--- src/rtl/sifh_hist_arbiter.sv ---
// sifh_hist_arbiter: round-robin arbiter that serialises per-channel histogram
// bin increments into read-modify-write cycles on a dual-port RAM, plus a full
// clear sweep.
//
// Ports:
//   clk, res         clock, asynchronous active-low reset
//   req, req_addr    per-channel increment request and bin address
//   ack              one-hot pulse when a channel's increment is written
//   clr_start        clear request pulse; clr_busy/clr_done report the sweep
//   counts           RAM port-b read data (one cycle after read enable)
//   raddr, rEnable   port-b address and active-low read enable; meb port-b enable
//   waddr, wEnable   port-a address and write enable; mea port-a enable
//   newCounts        port-a write data
//   sat              pulse when an increment hits a saturated bin
module sifh_hist_arbiter #(
    parameter int unsigned N_REQ = 4,
    parameter int unsigned AW    = 8,
    parameter int unsigned CW    = 8
) (
    input  logic                  clk,
    input  logic                  res,
    input  logic [N_REQ-1:0]      req,
    input  logic [N_REQ*AW-1:0]   req_addr,
    output logic [N_REQ-1:0]      ack,
    input  logic                  clr_start,
    output logic                  clr_busy,
    output logic                  clr_done,
    input  logic [CW-1:0]         counts,
    output logic [AW-1:0]         raddr,
    output logic                  rEnable,
    output logic                  meb,
    output logic [AW-1:0]         waddr,
    output logic                  wEnable,
    output logic                  mea,
    output logic [CW-1:0]         newCounts,
    output logic                  sat
);

    localparam int unsigned PW = (N_REQ > 1) ? $clog2(N_REQ) : 1;
    localparam logic [AW-1:0] ADDR_MAX = '1;
    localparam logic [CW-1:0] CNT_MAX  = '1;

    typedef enum logic [2:0] {
        S_IDLE  = 3'd0,
        S_CLEAR = 3'd1,
        S_RD    = 3'd2,
        S_CAP   = 3'd3,
        S_WR    = 3'd4
    } state_e;

    state_e            state_q, state_d;
    logic [PW-1:0]     rr_q, rr_d;
    logic              pend_q, pend_d;
    logic [AW-1:0]     sweep_q, sweep_d;
    logic [PW-1:0]     win_q, win_d;
    logic [AW-1:0]     addr_q, addr_d;

    logic [N_REQ-1:0]  ack_q, ack_d;
    logic              clr_busy_q, clr_busy_d;
    logic              clr_done_q, clr_done_d;
    logic              sat_q, sat_d;
    logic              wen_q, wen_d;
    logic              mea_q, mea_d;
    logic              meb_q, meb_d;
    logic              ren_q, ren_d;
    logic [AW-1:0]     waddr_q, waddr_d;
    logic [AW-1:0]     raddr_q, raddr_d;
    logic [CW-1:0]     newcnt_q, newcnt_d;

    logic              win_found_c;
    logic [PW-1:0]     win_c;
    logic [PW-1:0]     cand_c;

    // Round-robin search starting at rr_q.
    always_comb begin
        win_found_c = 1'b0;
        win_c       = '0;
        cand_c      = '0;
        for (int k = 0; k < int'(N_REQ); k++) begin
            cand_c = PW'((int'(rr_q) + k) % int'(N_REQ));
            if (!win_found_c && req[cand_c]) begin
                win_found_c = 1'b1;
                win_c       = cand_c;
            end
        end
    end

    // Next state, then registered outputs decoded from the next state so they
    // line up with the state they belong to.
    always_comb begin
        state_d    = state_q;
        rr_d       = rr_q;
        pend_d     = pend_q;
        sweep_d    = sweep_q;
        win_d      = win_q;
        addr_d     = addr_q;
        ack_d      = '0;
        clr_busy_d = 1'b0;
        clr_done_d = 1'b0;
        sat_d      = 1'b0;
        wen_d      = 1'b0;
        mea_d      = 1'b0;
        meb_d      = 1'b0;
        ren_d      = 1'b1;
        waddr_d    = waddr_q;
        raddr_d    = raddr_q;
        newcnt_d   = newcnt_q;

        case (state_q)
            S_IDLE: begin
                if (clr_start || pend_q) begin
                    state_d = S_CLEAR;
                    pend_d  = 1'b0;
                    sweep_d = '0;
                end else if (win_found_c) begin
                    state_d = S_RD;
                    win_d   = win_c;
                    addr_d  = req_addr[int'(win_c)*AW +: AW];
                end
            end
            S_RD: begin
                state_d = S_CAP;
                if (clr_start) pend_d = 1'b1;
            end
            S_CAP: begin
                state_d = S_WR;
                if (clr_start) pend_d = 1'b1;
            end
            S_WR: begin
                rr_d = (32'(win_q) == N_REQ - 1) ? '0 : win_q + 1'b1;
                // A clear latched during the RMW starts right after the ack.
                if (clr_start || pend_q) begin
                    state_d = S_CLEAR;
                    pend_d  = 1'b0;
                    sweep_d = '0;
                end else begin
                    state_d = S_IDLE;
                end
            end
            S_CLEAR: begin
                if (sweep_q == ADDR_MAX) state_d = S_IDLE;
                else                     sweep_d = sweep_q + 1'b1;
            end
            default: state_d = S_IDLE;
        endcase

        case (state_d)
            S_RD: begin
                raddr_d = addr_d;
                ren_d   = 1'b0;
                meb_d   = 1'b1;
            end
            S_WR: begin
                // counts is valid during CAP; the write-data register holds it +1.
                waddr_d       = addr_q;
                wen_d         = 1'b1;
                mea_d         = 1'b1;
                sat_d         = (counts == CNT_MAX);
                newcnt_d      = (counts == CNT_MAX) ? CNT_MAX : counts + 1'b1;
                ack_d[win_q]  = 1'b1;
            end
            S_CLEAR: begin
                waddr_d    = sweep_d;
                wen_d      = 1'b1;
                mea_d      = 1'b1;
                newcnt_d   = '0;
                clr_busy_d = 1'b1;
                clr_done_d = (sweep_d == ADDR_MAX);
            end
            default: ;
        endcase
    end

    // State and output registers.
    always_ff @(posedge clk or negedge res) begin
        if (!res) begin
            state_q    <= S_IDLE;
            rr_q       <= '0;
            pend_q     <= 1'b0;
            sweep_q    <= '0;
            win_q      <= '0;
            addr_q     <= '0;
            ack_q      <= '0;
            clr_busy_q <= 1'b0;
            clr_done_q <= 1'b0;
            sat_q      <= 1'b0;
            wen_q      <= 1'b0;
            mea_q      <= 1'b0;
            meb_q      <= 1'b0;
            ren_q      <= 1'b1;
            waddr_q    <= '0;
            raddr_q    <= '0;
            newcnt_q   <= '0;
        end else begin
            state_q    <= state_d;
            rr_q       <= rr_d;
            pend_q     <= pend_d;
            sweep_q    <= sweep_d;
            win_q      <= win_d;
            addr_q     <= addr_d;
            ack_q      <= ack_d;
            clr_busy_q <= clr_busy_d;
            clr_done_q <= clr_done_d;
            sat_q      <= sat_d;
            wen_q      <= wen_d;
            mea_q      <= mea_d;
            meb_q      <= meb_d;
            ren_q      <= ren_d;
            waddr_q    <= waddr_d;
            raddr_q    <= raddr_d;
            newcnt_q   <= newcnt_d;
        end
    end

    assign ack       = ack_q;
    assign clr_busy  = clr_busy_q;
    assign clr_done  = clr_done_q;
    assign sat       = sat_q;
    assign wEnable   = wen_q;
    assign mea       = mea_q;
    assign meb       = meb_q;
    assign rEnable   = ren_q;
    assign waddr     = waddr_q;
    assign raddr     = raddr_q;
    assign newCounts = newcnt_q;

endmodule

--- config.mk ---
export PLATFORM = ihp-sg13g2
export DESIGN_NAME = sifh_hist_arbiter
export DESIGN_NICKNAME = d
export VERILOG_FILES = /design/src/rtl/sifh_hist_arbiter.sv
export SDC_FILE = /design/constraint.sdc
export NUM_CORES = 1
export LEC_CHECK = 0
export ABC_CLOCK_PERIOD_IN_PS = 1300
export BUFFER_PORTS_ARGS = -buffer_cell sg13g2_buf_2
export CAP_MARGIN = 20
export CORE_UTILIZATION = 49
export CTS_CLUSTER_SIZE = 5
export DETAILED_ROUTE_END_ITERATION = 16
export MAX_ROUTING_LAYER = Metal4
export PLACE_DENSITY = 0.75
export SLEW_MARGIN = 20
export SYNTH_ARGS = -nofsm -noshare
export SYNTH_HDL_FRONTEND = slang
export SYNTH_SLANG_ARGS = --single-unit
--- constraint.sdc ---
create_clock -name clk -period 1.3 [get_ports clk]
set_clock_uncertainty 0.2 [all_clocks]
set_input_delay 0.26 -clock clk [delete_from_list [all_inputs] [get_ports clk]]
set_output_delay 0.26 -clock clk [all_outputs]
set_load 0.01 [all_outputs]
Yosys cells after proc, flatten, opt, wreduce, memory -nomap -nowiden
Index checks and enable logic that the tools add are counted.

cells by class
  add/sub/neg operators = 6
  equal/unequal tests = 13
  mux-type cells = 43
  shift-type cells = 1
  $lt $le $gt $ge = 6
  reduce and logical (&&, ||, !) cells = 16
  bitwise logic cells = 1

operators by type and width
  kind                                                         number
  2-to-1 mux 8 bit                                             6
  case mux 8 bit (2 select lines)                              3
  indexed part select 32 x 6 -> 8 bit                          1
  == test 8 bit (second input constant)                        3
  2-to-1 mux 1 bit                                             18
  adder 8 x 1 -> 8 bit (second input constant)                 2
  less-than comparator 2 x 3 -> 1 bit (second input constant)  5
  case mux 3 bit (5 select lines)                              1
  2-to-1 mux 2 bit                                             5
  == test 3 x 2 -> 1 bit (second input constant)               3
  2-to-1 mux 3 bit                                             3
  binary-select mux 1 bit (select 2 bit)                       4
  == test 3 x 1 -> 1 bit (second input constant)               2
  == test 3 bit (second input constant)                        2
  AND reduction 3 bit                                          2
  OR reduction 2 bit                                           3
  adder 2 x 1 -> 2 bit (second input constant)                 2
  adder 2 bit (second input constant)                          2
  logical AND 1 bit                                            4
  2-to-1 mux 4 bit                                             1
  inequality test 2 x 1 -> 1 bit (second input constant)       2
  nonzero test 2 bit                                           2
  zero test 1 bit                                              3
  zero test 3 bit                                              1
  6 further kinds                                              6

storage, ports and cells
  logic and storage cells = 102
  flip-flop bits (word level) = 58
  output and inout bits = 35

Depth between registers and ports, before layout
Gate-level depths: netlist of run 1.

  depth in word-level cells = 18
  mapped depth = 8
  mapped depth without buffers = 6

Worst setup path after synthesis of run 1
Ideal clock, no wire load.

  kind = input -> register
  start = input clr_start
  end = register addr_q[1]
  arrival time = 1087 ps
  path buffers = 2
  setup slack = -117 ps
  stages on the path = 7
  cell sequence = or2_2 nor4_2 buf_2 buf_2 nand3_1 mux4_1 o21ai_1

between the ends
  longest elaborated chain between the ends = 3

ends and longest elaborated chain
  item                  line  text
  start, declared       25    input logic clr_start,
  logical OR 1 bit      111   if (clr_start || pend_q) begin
  2-to-1 mux 8 bit      111
  2-to-1 mux 8 bit      109   case (state_q)
  via addr_d[1]         56    logic [AW-1:0] addr_q, addr_d;
  end signal, assigned  200   addr_q <= addr_d;
  end, declared         56

The timed path passes the listed nets, and every way through them passes these cells.
A chain may end at the register's enable or synchronous reset.

Worst setup path after layout of run 1
  start = register sweep_q[6]
  end = register clr_done_q, in the netlist clr_done

between the ends
  longest elaborated chain between the ends = 5
  elaborated cells on any way between the ends = 10
  those cells by class = add/sub: 1; eq/ne: 3; mux: 6

ends and longest elaborated chain
  item                                                                                       line      text
  start, declared                                                                            54        logic [AW-1:0] sweep_q, sweep_d;
  start signal, assigned                                                                     198       sweep_q <= sweep_d;
  adder 8 x 1 -> 8 bit / == test 8 bit (equally long branches)                               142, 141
  2-to-1 mux 8 bit / 2-to-1 mux 3 bit (equally long branches)                                141       if (sweep_q == ADDR_MAX) state_d = S_IDLE;
  case mux 8 bit (2 select lines) / case mux 3 bit (5 select lines) (equally long branches)  109
  == test 8 bit / == test 3 x 1 -> 1 bit (equally long branches)                             168, 147
  2-to-1 mux 1 bit (*)                                                                       147       case (state_d)
  via clr_done_d                                                                             60        logic clr_done_q, clr_done_d;
  end signal, assigned                                                                       203       clr_done_q <= clr_done_d;
  end, declared                                                                              60

The timed path passes the listed nets; every way through them passes the cells marked *.

==> results.json, run 1 <==
{
  "regArea_um2": 2850,
  "die-area_um2": 20100,
  "netlist_area_um2": 5600,
  "slew_violations": 0,
  "diodes": 0,
  "drv_fanout": 1,
  "remaining_drc_errors": 0,
  "finalSetupViolCount": 31,
  "max_freq_ghz": 0.717,
  "dp_hpwl_um": 9620,
  "status": "complete, but fails checks",
  "n_tap_cell": 0,
  "antenna_found_initial": 0,
  "core.rowCount": 27,
  "hold_path_class": "primary input to flop",
  "insertion_delay_ps": 330,
  "cts_max_level": 4,
  "layout_common_cells": "101 x buf_2, 69 x buf_1, 52 x dfrbpq_1",
  "crit_path_end_kind": "flop",
  "cts-root-buf": "buf_4",
  "tightest_slew_ps": 239,
  "final_nets": 556,
  "maxCapViolations": 0,
  "use_metal4_pct": 0.0461,
  "die_h_um": 142,
  "cts_inserted_buffers": 17,
  "overflow": 0,
  "grt_max_degree": 17,
  "grt_pass1_vias": 3100,
  "cts_tree": "built",
  "post-route-min-period_ps": 1390,
  "fin_setup_tns_ps": -1330,
  "clk_pin_slew_ps": 30,
  "ir_drop_mv": 7.05,
  "whs_ps": 6.08,
  "firstDrtPassIters": 4,
  "required_ps": 1310,
  "routedWlPerCell_um": 24.1,
  "detail-route-antenna-nets": 0,
  "yosys_register_bits": 58,
  "grt_pass1_wl_um": 19700,
  "gp_congestion": 0.726,
  "port_buffers": 81,
  "gr-usage-metal3_pct": 13.7,
  "layout_commonest_cell": "buf_2",
  "ys_types": 36,
  "timing.final.crit_share_pct": 107,
  "drt_wl_total_um": 12600,
  "synth_cells": 321,
  "die_w_um": 142,
  "grt_use_metal2_pct": 21.9,
  "synth-seq-area-share_pct": 50.8,
  "rsz0062_at_grt": "true",
  "num_vias": 2982,
  "drive_gt1_share_pct": 31.8,
  "track_usage_pct": 12.1,
  "drt_iter0_drc": 205,
  "multiInputGateArea_um2": 2440,
  "critPathLaunchType": "flop",
  "areaGrowthSynthToFinish_pct": 40.0,
  "avgSynthCellArea_um2": 17.4,
  "worstSetupPathType": "flop to flop",
  "powerDensity_nw_per_um2": 1010,
  "nFillCells": 499,
  "synth_nets": 368,
  "ys.warnings.count": 1,
  "cts.path.max_buffers": 2,
  "grt_busiest_layer": "Metal2",
  "ioPinCount": 82,
  "setup_slack_ps": -94.0,
  "finalHoldViolations": 0,
  "arrival_ps": 1400,
  "slew_headroom_pct": 90.5,
  "cp_max_fo": 4,
  "cts.sinks": 58,
  "core_area_um2": 10900,
  "violations": "fanout limit, setup timing",
  "p_leak_nw": 250,
  "viasPerCell": 5.71,
  "start_util_pct": 51.5
}
-- cells by family after synthesis --
kind of cell	synth area share [%]
compound gates	12.5
xor+xnor	1.82
buf+inv	6.81
flops	50.8
mux	8.07
simple gates	20.1
-- final cells by class --
| class | count | area share [%] |
|---|---|---|
| Clock inverter | 6 | 0.417 |
| Clock buffer | 26 | 5.83 |
| Sequential cell | 58 | 36.4 |
| Inverter | 23 | 1.76 |
| Timing Repair Buffer | 190 | 24.5 |
| Multi-Input combinational cell | 219 | 31.1 |
-- critical path, stage by stage, from the launching register on --
cell and delay [ps]:
dfrbpq_1 190, nand3_1 140, buf_1 110, buf_2 80
buf_8 80, nor3_2 70, buf_2 110, nand2_1 60
o21ai_1 80, and3_1 170
-- cells in the mapped netlist --
library cell  instances  area share (%)
a21oi_1              23             3.7
nor4_2                1            0.39
mux2_1                7             2.3
buf_16                1            0.81
nand2_2               1            0.19
and3_1                6             1.4
xnor2_1               4             1.0
or3_2                 1            0.26
and2_1                6            0.97
nor4_1                1            0.19
or3_1                 1            0.23
or2_2                 1            0.19
nand3b_1              4            0.91
or4_1                 1            0.26
buf_1                12             1.6
a22oi_1               3            0.58
o21ai_1              43             7.0
dfrbpq_1             58              51
buf_4                 1            0.26
inv_1                22             2.1
and4_1                2            0.52
buf_8                 3             1.3
nand2_1              26             3.4
a21o_1                3            0.68
or2_1                 3            0.49
mux4_1                8             5.4
xor2_1                3            0.78
nor3_1               12             1.9
nor2_1                9             1.2
a221oi_1              2            0.52
mux2_2                1            0.36
buf_2                 4            0.65
nor2b_1               4            0.65
inv_2                 1            0.13
nand3_1              40             6.5
nand2b_1              3            0.49
-- power by group --
part / internal (mW) / switching (mW) / total, mW
combinational: 1.50 / 1.32 / 2.82
clock: 1.02 / 0.547 / 1.56
sequential: 3.30 / 0.235 / 3.53
total: 5.81 / 2.10 / 7.91
-- state kept, by name, indices dropped and copies added (netlist names), 2 cells and up --
| name | count |
|---|---|
| win_q | 2 |
| sweep_q | 8 |
| waddr | 8 |
| raddr | 8 |
| addr_q | 8 |
| ack | 4 |
| newCounts | 8 |
| rr_q | 2 |
| state_q | 3 |
-- routing by layer --
layer   share of wire (%)  wire length (µm)
Metal4                3.6               447
Metal5                  0                 0
Metal2                 52              6600
Metal3                 44              5520
-- through the flow --
stage,worst slack [ps],std cells,cell area [µm²],util (%),total power [mW]
floorplan,-76.7,321,5640,-,5.12
global placement,-167,473,6930,63.7,5.88
detailed placement,-216,473,6930,63.7,5.97
CTS,-105,514,7610,70.0,7.70
global route,-171,522,7840,72.1,8.33
finish,-94.0,522,7840,72.1,7.91
-- repair_timing --
item / in CTS / in global routing
pin swaps: 9 / 22
endpoints found under the setup margin: 31 / 41
hold buffers: 5 / 0
setup buffers: 4 / 9
hold endpoints to repair: 9 / 0
cloned: 0 / 0
resized for setup: 11 / 30
-- path summary, 6_finish.rpt --
path	from	slack, ps	cells past startpoint	to
max in group asynchronous	res	230	3	ack[3]
min in group asynchronous	res	360	2	sweep_q[0]
min reg2reg	waddr[7]	90	2	waddr[7]
min	counts[0]	6	3	newCounts[0]
max	sweep_q[6]	-90	9	clr_done
max reg2reg	sweep_q[6]	-90	9	clr_done
(Power assumes the default switching activity.)
==> run 2, diff against run 1 <==
Settings changed: ABC_CLOCK_PERIOD_IN_PS 1300 to 1600, BUFFER_PORTS_ARGS -buffer_cell sg13g2_buf_2 to -buffer_cell sg13g2_buf_4, CORE_UTILIZATION 49 to 54, GPL_ROUTABILITY_DRIVEN from default to 0, PLACE_DENSITY 0.75 to 0.78.
Clock period 1.3 ns to 1.6 ns, I/O delays scaled along.
==> results.json, run 2 (synthesized netlist as in run 1, its figures left out) <==
{
  "viasPerCell": 6.08,
  "ir_drop_mv": 7.35,
  "track_usage_pct": 11.7,
  "die-area_um2": 18700,
  "layout_common_cells": "85 x buf_4, 58 x dfrbpq_1, 43 x o21ai_1",
  "detail-route-antenna-nets": 0,
  "cts.sinks": 58,
  "grt_max_degree": 17,
  "crit_path_end_kind": "flop",
  "firstDrtPassIters": 4,
  "setup_slack_ps": 52.4,
  "cts_max_level": 4,
  "max_freq_ghz": 0.646,
  "drt_iter0_drc": 224,
  "switchingPower_mw": 1.54,
  "critPathLaunchType": "flop",
  "insertion_delay_ps": 330,
  "maxCapViolations": 0,
  "final_nets": 496,
  "core.rowCount": 26,
  "pwr-share-clk_pct": 19.6,
  "r2r-end": "waddr[7]",
  "die_w_um": 137,
  "arrival_ps": 1550,
  "final_cell_area_um2": 7440,
  "fin_cells": 453,
  "remaining_drc_errors": 0,
  "powerDensity_nw_per_um2": 805,
  "r2r_cells": 7,
  "violations": "fanout limit",
  "cts_resized": 0,
  "worstHoldPathCells": 3,
  "grt_pass1_vias": 2826,
  "p_leak_nw": 220,
  "status": "complete, but fails checks",
  "reg2reg_slack_ps": 50,
  "dr_wl_metal3_um": 5000,
  "post-route-min-period_ps": 1550,
  "routedWlPerCell_um": 24.5,
  "start_util_pct": 56.2,
  "antenna_found_initial": 0,
  "dpl-instance-area_um2": 6920,
  "grt_pass1_wl_um": 17900,
  "diodes": 0,
  "areaGrowthSynthToFinish_pct": 32.9,
  "clk_pin_slew_ps": 30,
  "drive_gt1_share_pct": 25.6,
  "min_from": "counts[1]",
  "die_h_um": 137,
  "fin_setup_tns_ps": 0,
  "internal_power_mw": 4.45,
  "pwr-share-seq_pct": 48.1,
  "slew_violations": 0,
  "p_comb_share_pct": 32.2,
  "finalSetupViolCount": 0,
  "drt_wl_total_um": 11100,
  "overflow": 0,
  "worstSetupPathType": "flop to flop",
  "core_area_um2": 9950,
  "slew_headroom_pct": 86.8,
  "switching_share_pct": 25.7,
  "timing.final.crit_share_pct": 96.7,
  "hold_end": "newCounts[1]",
  "route.metal4.wl_um": 199,
  "port_buffers": 81,
  "ioPinCount": 82,
  "dp_hpwl_um": 8690,
  "place_ws_ps": -19.6,
  "n_tap_cell": 0,
  "cts_inserted_buffers": 17,
  "finalHoldViolations": 0,
  "required_ps": 1600,
  "drv_fanout": 1,
  "cts.path.max_buffers": 2,
  "cts_tree": "built",
  "worst_r2r_startpoint": "sweep_q[1]",
  "dp.cells": 423,
  "cp_max_fo": 6,
  "tightest_slew_ps": 332,
  "hold_path_class": "primary input to flop",
  "cts-root-buf": "buf_4",
  "num_vias": 2754,
  "layout_commonest_cell": "buf_4",
  "metal2_length_um": 5900
}
[run 2: metrics by stage]
step,power (mW),hold slack (ps),util [%]
after floorplan,4.13,77.5,-
after global placement,4.76,82.9,69.5
after detailed placement,4.81,88.8,69.5
after CTS,6.01,6.11,74.4
after global routing,6.32,13.6,74.8
final,5.99,15.6,74.8
[run 2: how the worst max path moves through the flow]
stage | from | to | slack, ps | depth (start not counted)
2_1_floorplan | clr_start | addr_q[1] | 120 | 7
5_1_grt | sweep_q[1] | waddr[7] | -40 | 7
4_1_cts | sweep_q[1] | waddr[7] | 70 | 7
6_report | sweep_q[1] | waddr[7] | 50 | 7
3_3_place_gp | clr_start | addr_q[1] | 20 | 8
3_5_place_dp | clr_start | addr_q[3] | -20 | 8
[run 2: power groups by stage]
stage	clock [mW]	sequential [mW]	combinational (mW)
finish	1.17	2.88	1.93
detailed placement	0	2.90	1.91
CTS	1.19	2.89	1.93
global placement	0	2.89	1.87
global route	1.27	2.93	2.11
floorplan	0	2.90	1.24
[run 2: worst max-delay path: stages, from the launching register on]
cell and delay [ps]:
dfrbpq_1 230, nand3_1 190, or3_1 230, o21ai_1 160, buf_4 170, inv_2 60, a21oi_1 110, o21ai_1 80
[run 2: area by class of cell]
type,count,area [µm²]
inverter,23,127
sequential,58,2840
multi-input combinational,219,2380
clock buffer,17,392
fill,429,2510
clock inverter,6,32.7
timing repair buffer,130,1670
[run 2: repair_timing]
item / 4_1_cts / 5_1_grt
endpoints found under the setup margin: 0 / 1
setup buffers: 0 / 2
hold buffers: 4 / 1
endpoints found under the hold margin: 5 / 1
[run 2: layer usage]
layer   vias to the layer above  GRT usage (%)  part of all wire, %
Metal1                     1447              -                    -
Metal2                     1249           21.5                   53
Metal3                       58           13.1                   45
Metal4                        0         0.0984                  1.8
Metal5                        -              -                    0
==> run 3, diff against run 2 <==
--- a/config.mk
+++ b/config.mk
@@ -9,4 +9,5 @@
 export BUFFER_PORTS_ARGS = -buffer_cell sg13g2_buf_4
 export CAP_MARGIN = 20
+export CORE_MARGIN = 20
 export CORE_UTILIZATION = 54
 export CTS_CLUSTER_SIZE = 5
==> constraint.sdc (replaced) <==
create_clock -name clk -period 1.6 [get_ports clk]
set_clock_uncertainty 0.2 [all_clocks]
set_input_delay 0.16 -clock clk [delete_from_list [all_inputs] [get_ports clk]]
set_output_delay 0.16 -clock clk [all_outputs]
set_load 0.01 [all_outputs]
==> results.json, run 3 (synthesized netlist as in run 1, its figures left out) <==
{
  "cp_top_family": "buffers and inverters",
  "hold_path_class": "primary input to flop",
  "max_freq_ghz": 0.634,
  "startpoint": "clr_start",
  "n_tap_cell": 0,
  "worst-path-stages": 9,
  "grt_max_degree": 17,
  "cts_max_level": 4,
  "worstSetupPathType": "primary input to flop",
  "drv_fanout": 1,
  "dp_hpwl_um": 9160,
  "viasPerCell": 6.02,
  "grt_pass1_vias": 2946,
  "metal2_length_um": 6930,
  "dr_wl_metal3_um": 5630,
  "cts.path.max_buffers": 2,
  "diodes": 0,
  "die-area_um2": 20100,
  "arrival_ps": 1570,
  "post-route-min-period_ps": 1580,
  "worst_r2r_startpoint": "pend_q",
  "start_util_pct": 56.2,
  "overflow": 0,
  "p_leak_nw": 203,
  "place_ws_ps": 51.6,
  "crit_path_end_kind": "flop",
  "drt_wl_total_um": 13100,
  "reg2reg_slack_ps": 90,
  "top_layer": "Metal4",
  "finalSetupViolCount": 0,
  "die_w_um": 142,
  "r2r_cells": 7,
  "layout_common_cells": "84 x buf_4, 58 x dfrbpq_1, 45 x dlygate4sd3_1",
  "insertion_delay_ps": 330,
  "slew_headroom_pct": 85.9,
  "crit_buf_inv": 4,
  "clk_pin_slew_ps": 30,
  "worstHoldPathCells": 3,
  "port_buffers": 81,
  "routedWlPerCell_um": 26.8,
  "final_nets": 534,
  "r2r-end": "addr_q[7]",
  "ir_drop_mv": 4.73,
  "areaGrowthSynthToFinish_pct": 43.4,
  "remaining_drc_errors": 0,
  "max_stage_delay_ps": 370,
  "status": "complete, but fails checks",
  "die_h_um": 142,
  "detail-route-antenna-nets": 0,
  "crit_end": "addr_q[7]",
  "fin_setup_tns_ps": 0,
  "core_area_um2": 9950,
  "cp_max_fo": 8,
  "maxCapViolations": 0,
  "core.rowCount": 26,
  "violations": "fanout limit",
  "cts-root-buf": "buf_4",
  "cpMaxStageDelayCell": "dlygate4sd3_1",
  "tightest_slew_ps": 353,
  "num_vias": 2958,
  "setup_slack_ps": 23.9,
  "crit_path_cell_trace": "buf_4, dlygate4sd3_1, or2_2, nor4_2, buf_8, buf_1, nand3_1, mux4_1, o21ai_1",
  "cts_inserted_buffers": 17,
  "critPathLaunchType": "primary input",
  "cts_tree": "built",
  "route.metal4.wl_um": 582,
  "antenna_found_initial": 0,
  "finalHoldViolations": 0,
  "required_ps": 1600,
  "firstDrtPassIters": 4,
  "powerDensity_nw_per_um2": 755,
  "drive_gt1_share_pct": 23.0,
  "slew_violations": 0,
  "grt_pass1_wl_um": 20400,
  "timing.final.crit_share_pct": 98.5,
  "ioPinCount": 82,
  "track_usage_pct": 12.9,
  "drt_iter0_drc": 202,
  "layout_commonest_cell": "buf_4",
  "cts.sinks": 58
}
## run 3: cell count changes in the layout (fill, tap and decap cells not counted)
cell | previous run | this run
buf_8 | 20 | 17
buf_2 | 5 | 6
buf_1 | 32 | 33
buf_4 | 85 | 84
dlygate4sd3_1 | 5 | 45
## run 3: power by group
| part | total, mW | switching (mW) | internal, mW |
|---|---|---|---|
| Sequential | 2.89 | 0.227 | 2.67 |
| Clock | 1.19 | 0.424 | 0.763 |
| Combinational | 1.98 | 0.933 | 1.05 |
## run 3: worst min-delay path: stages
cell and delay (ps):
buf_4 70, mux4_1 180, mux2_1 100
## run 3: how the worst min path moves through the flow
| stage | startpoint | end | slack, ps |
|---|---|---|---|
| after global routing | req_addr[16] | raddr[0] | 30 |
| after floorplan | counts[0] | newCounts[0] | 30 |
| after CTS | req_addr[16] | raddr[0] | 20 |
| final | req_addr[16] | raddr[0] | 40 |
| after detailed placement | newCounts[6] | newCounts[6] | 90 |
| after global placement | newCounts[6] | newCounts[6] | 90 |
## run 3: routing by layer
metal,vias up,global-route usage [%]
Metal5,-,-
Metal4,0,0.283
Metal3,91,13.5
Metal2,1343,24.8
Metal1,1524,-
## run 3: final cells by class
type,instances,area [µm²]
sequential,58,2840
multi-input combinational,219,2380
timing repair buffer,168,2260
fill,340,1930
clock buffer,17,392
inverter,23,127
clock inverter,6,32.7
## run 3: per-stage QoR
stage | power [mW] | instances | hold WS (ps) | util (%) | area, µm²
floorplan | 4.13 | 321 | 31.2 | - | 5600
finish | 6.06 | 491 | 37.1 | 80.6 | 8030
global placement | 4.71 | 423 | 87.2 | 68.9 | 6860
detailed placement | 4.76 | 423 | 93.0 | 68.9 | 6860
CTS | 6.05 | 491 | 15.2 | 80.6 | 8020
global route | 6.36 | 491 | 32.2 | 80.6 | 8030
## run 3: timing repair
item,4_1_cts,5_1_grt
hold buffers,45,0
endpoints found under the setup margin,0,7
resized for setup,0,2
setup buffers,0,0
hold endpoints to repair,36,0
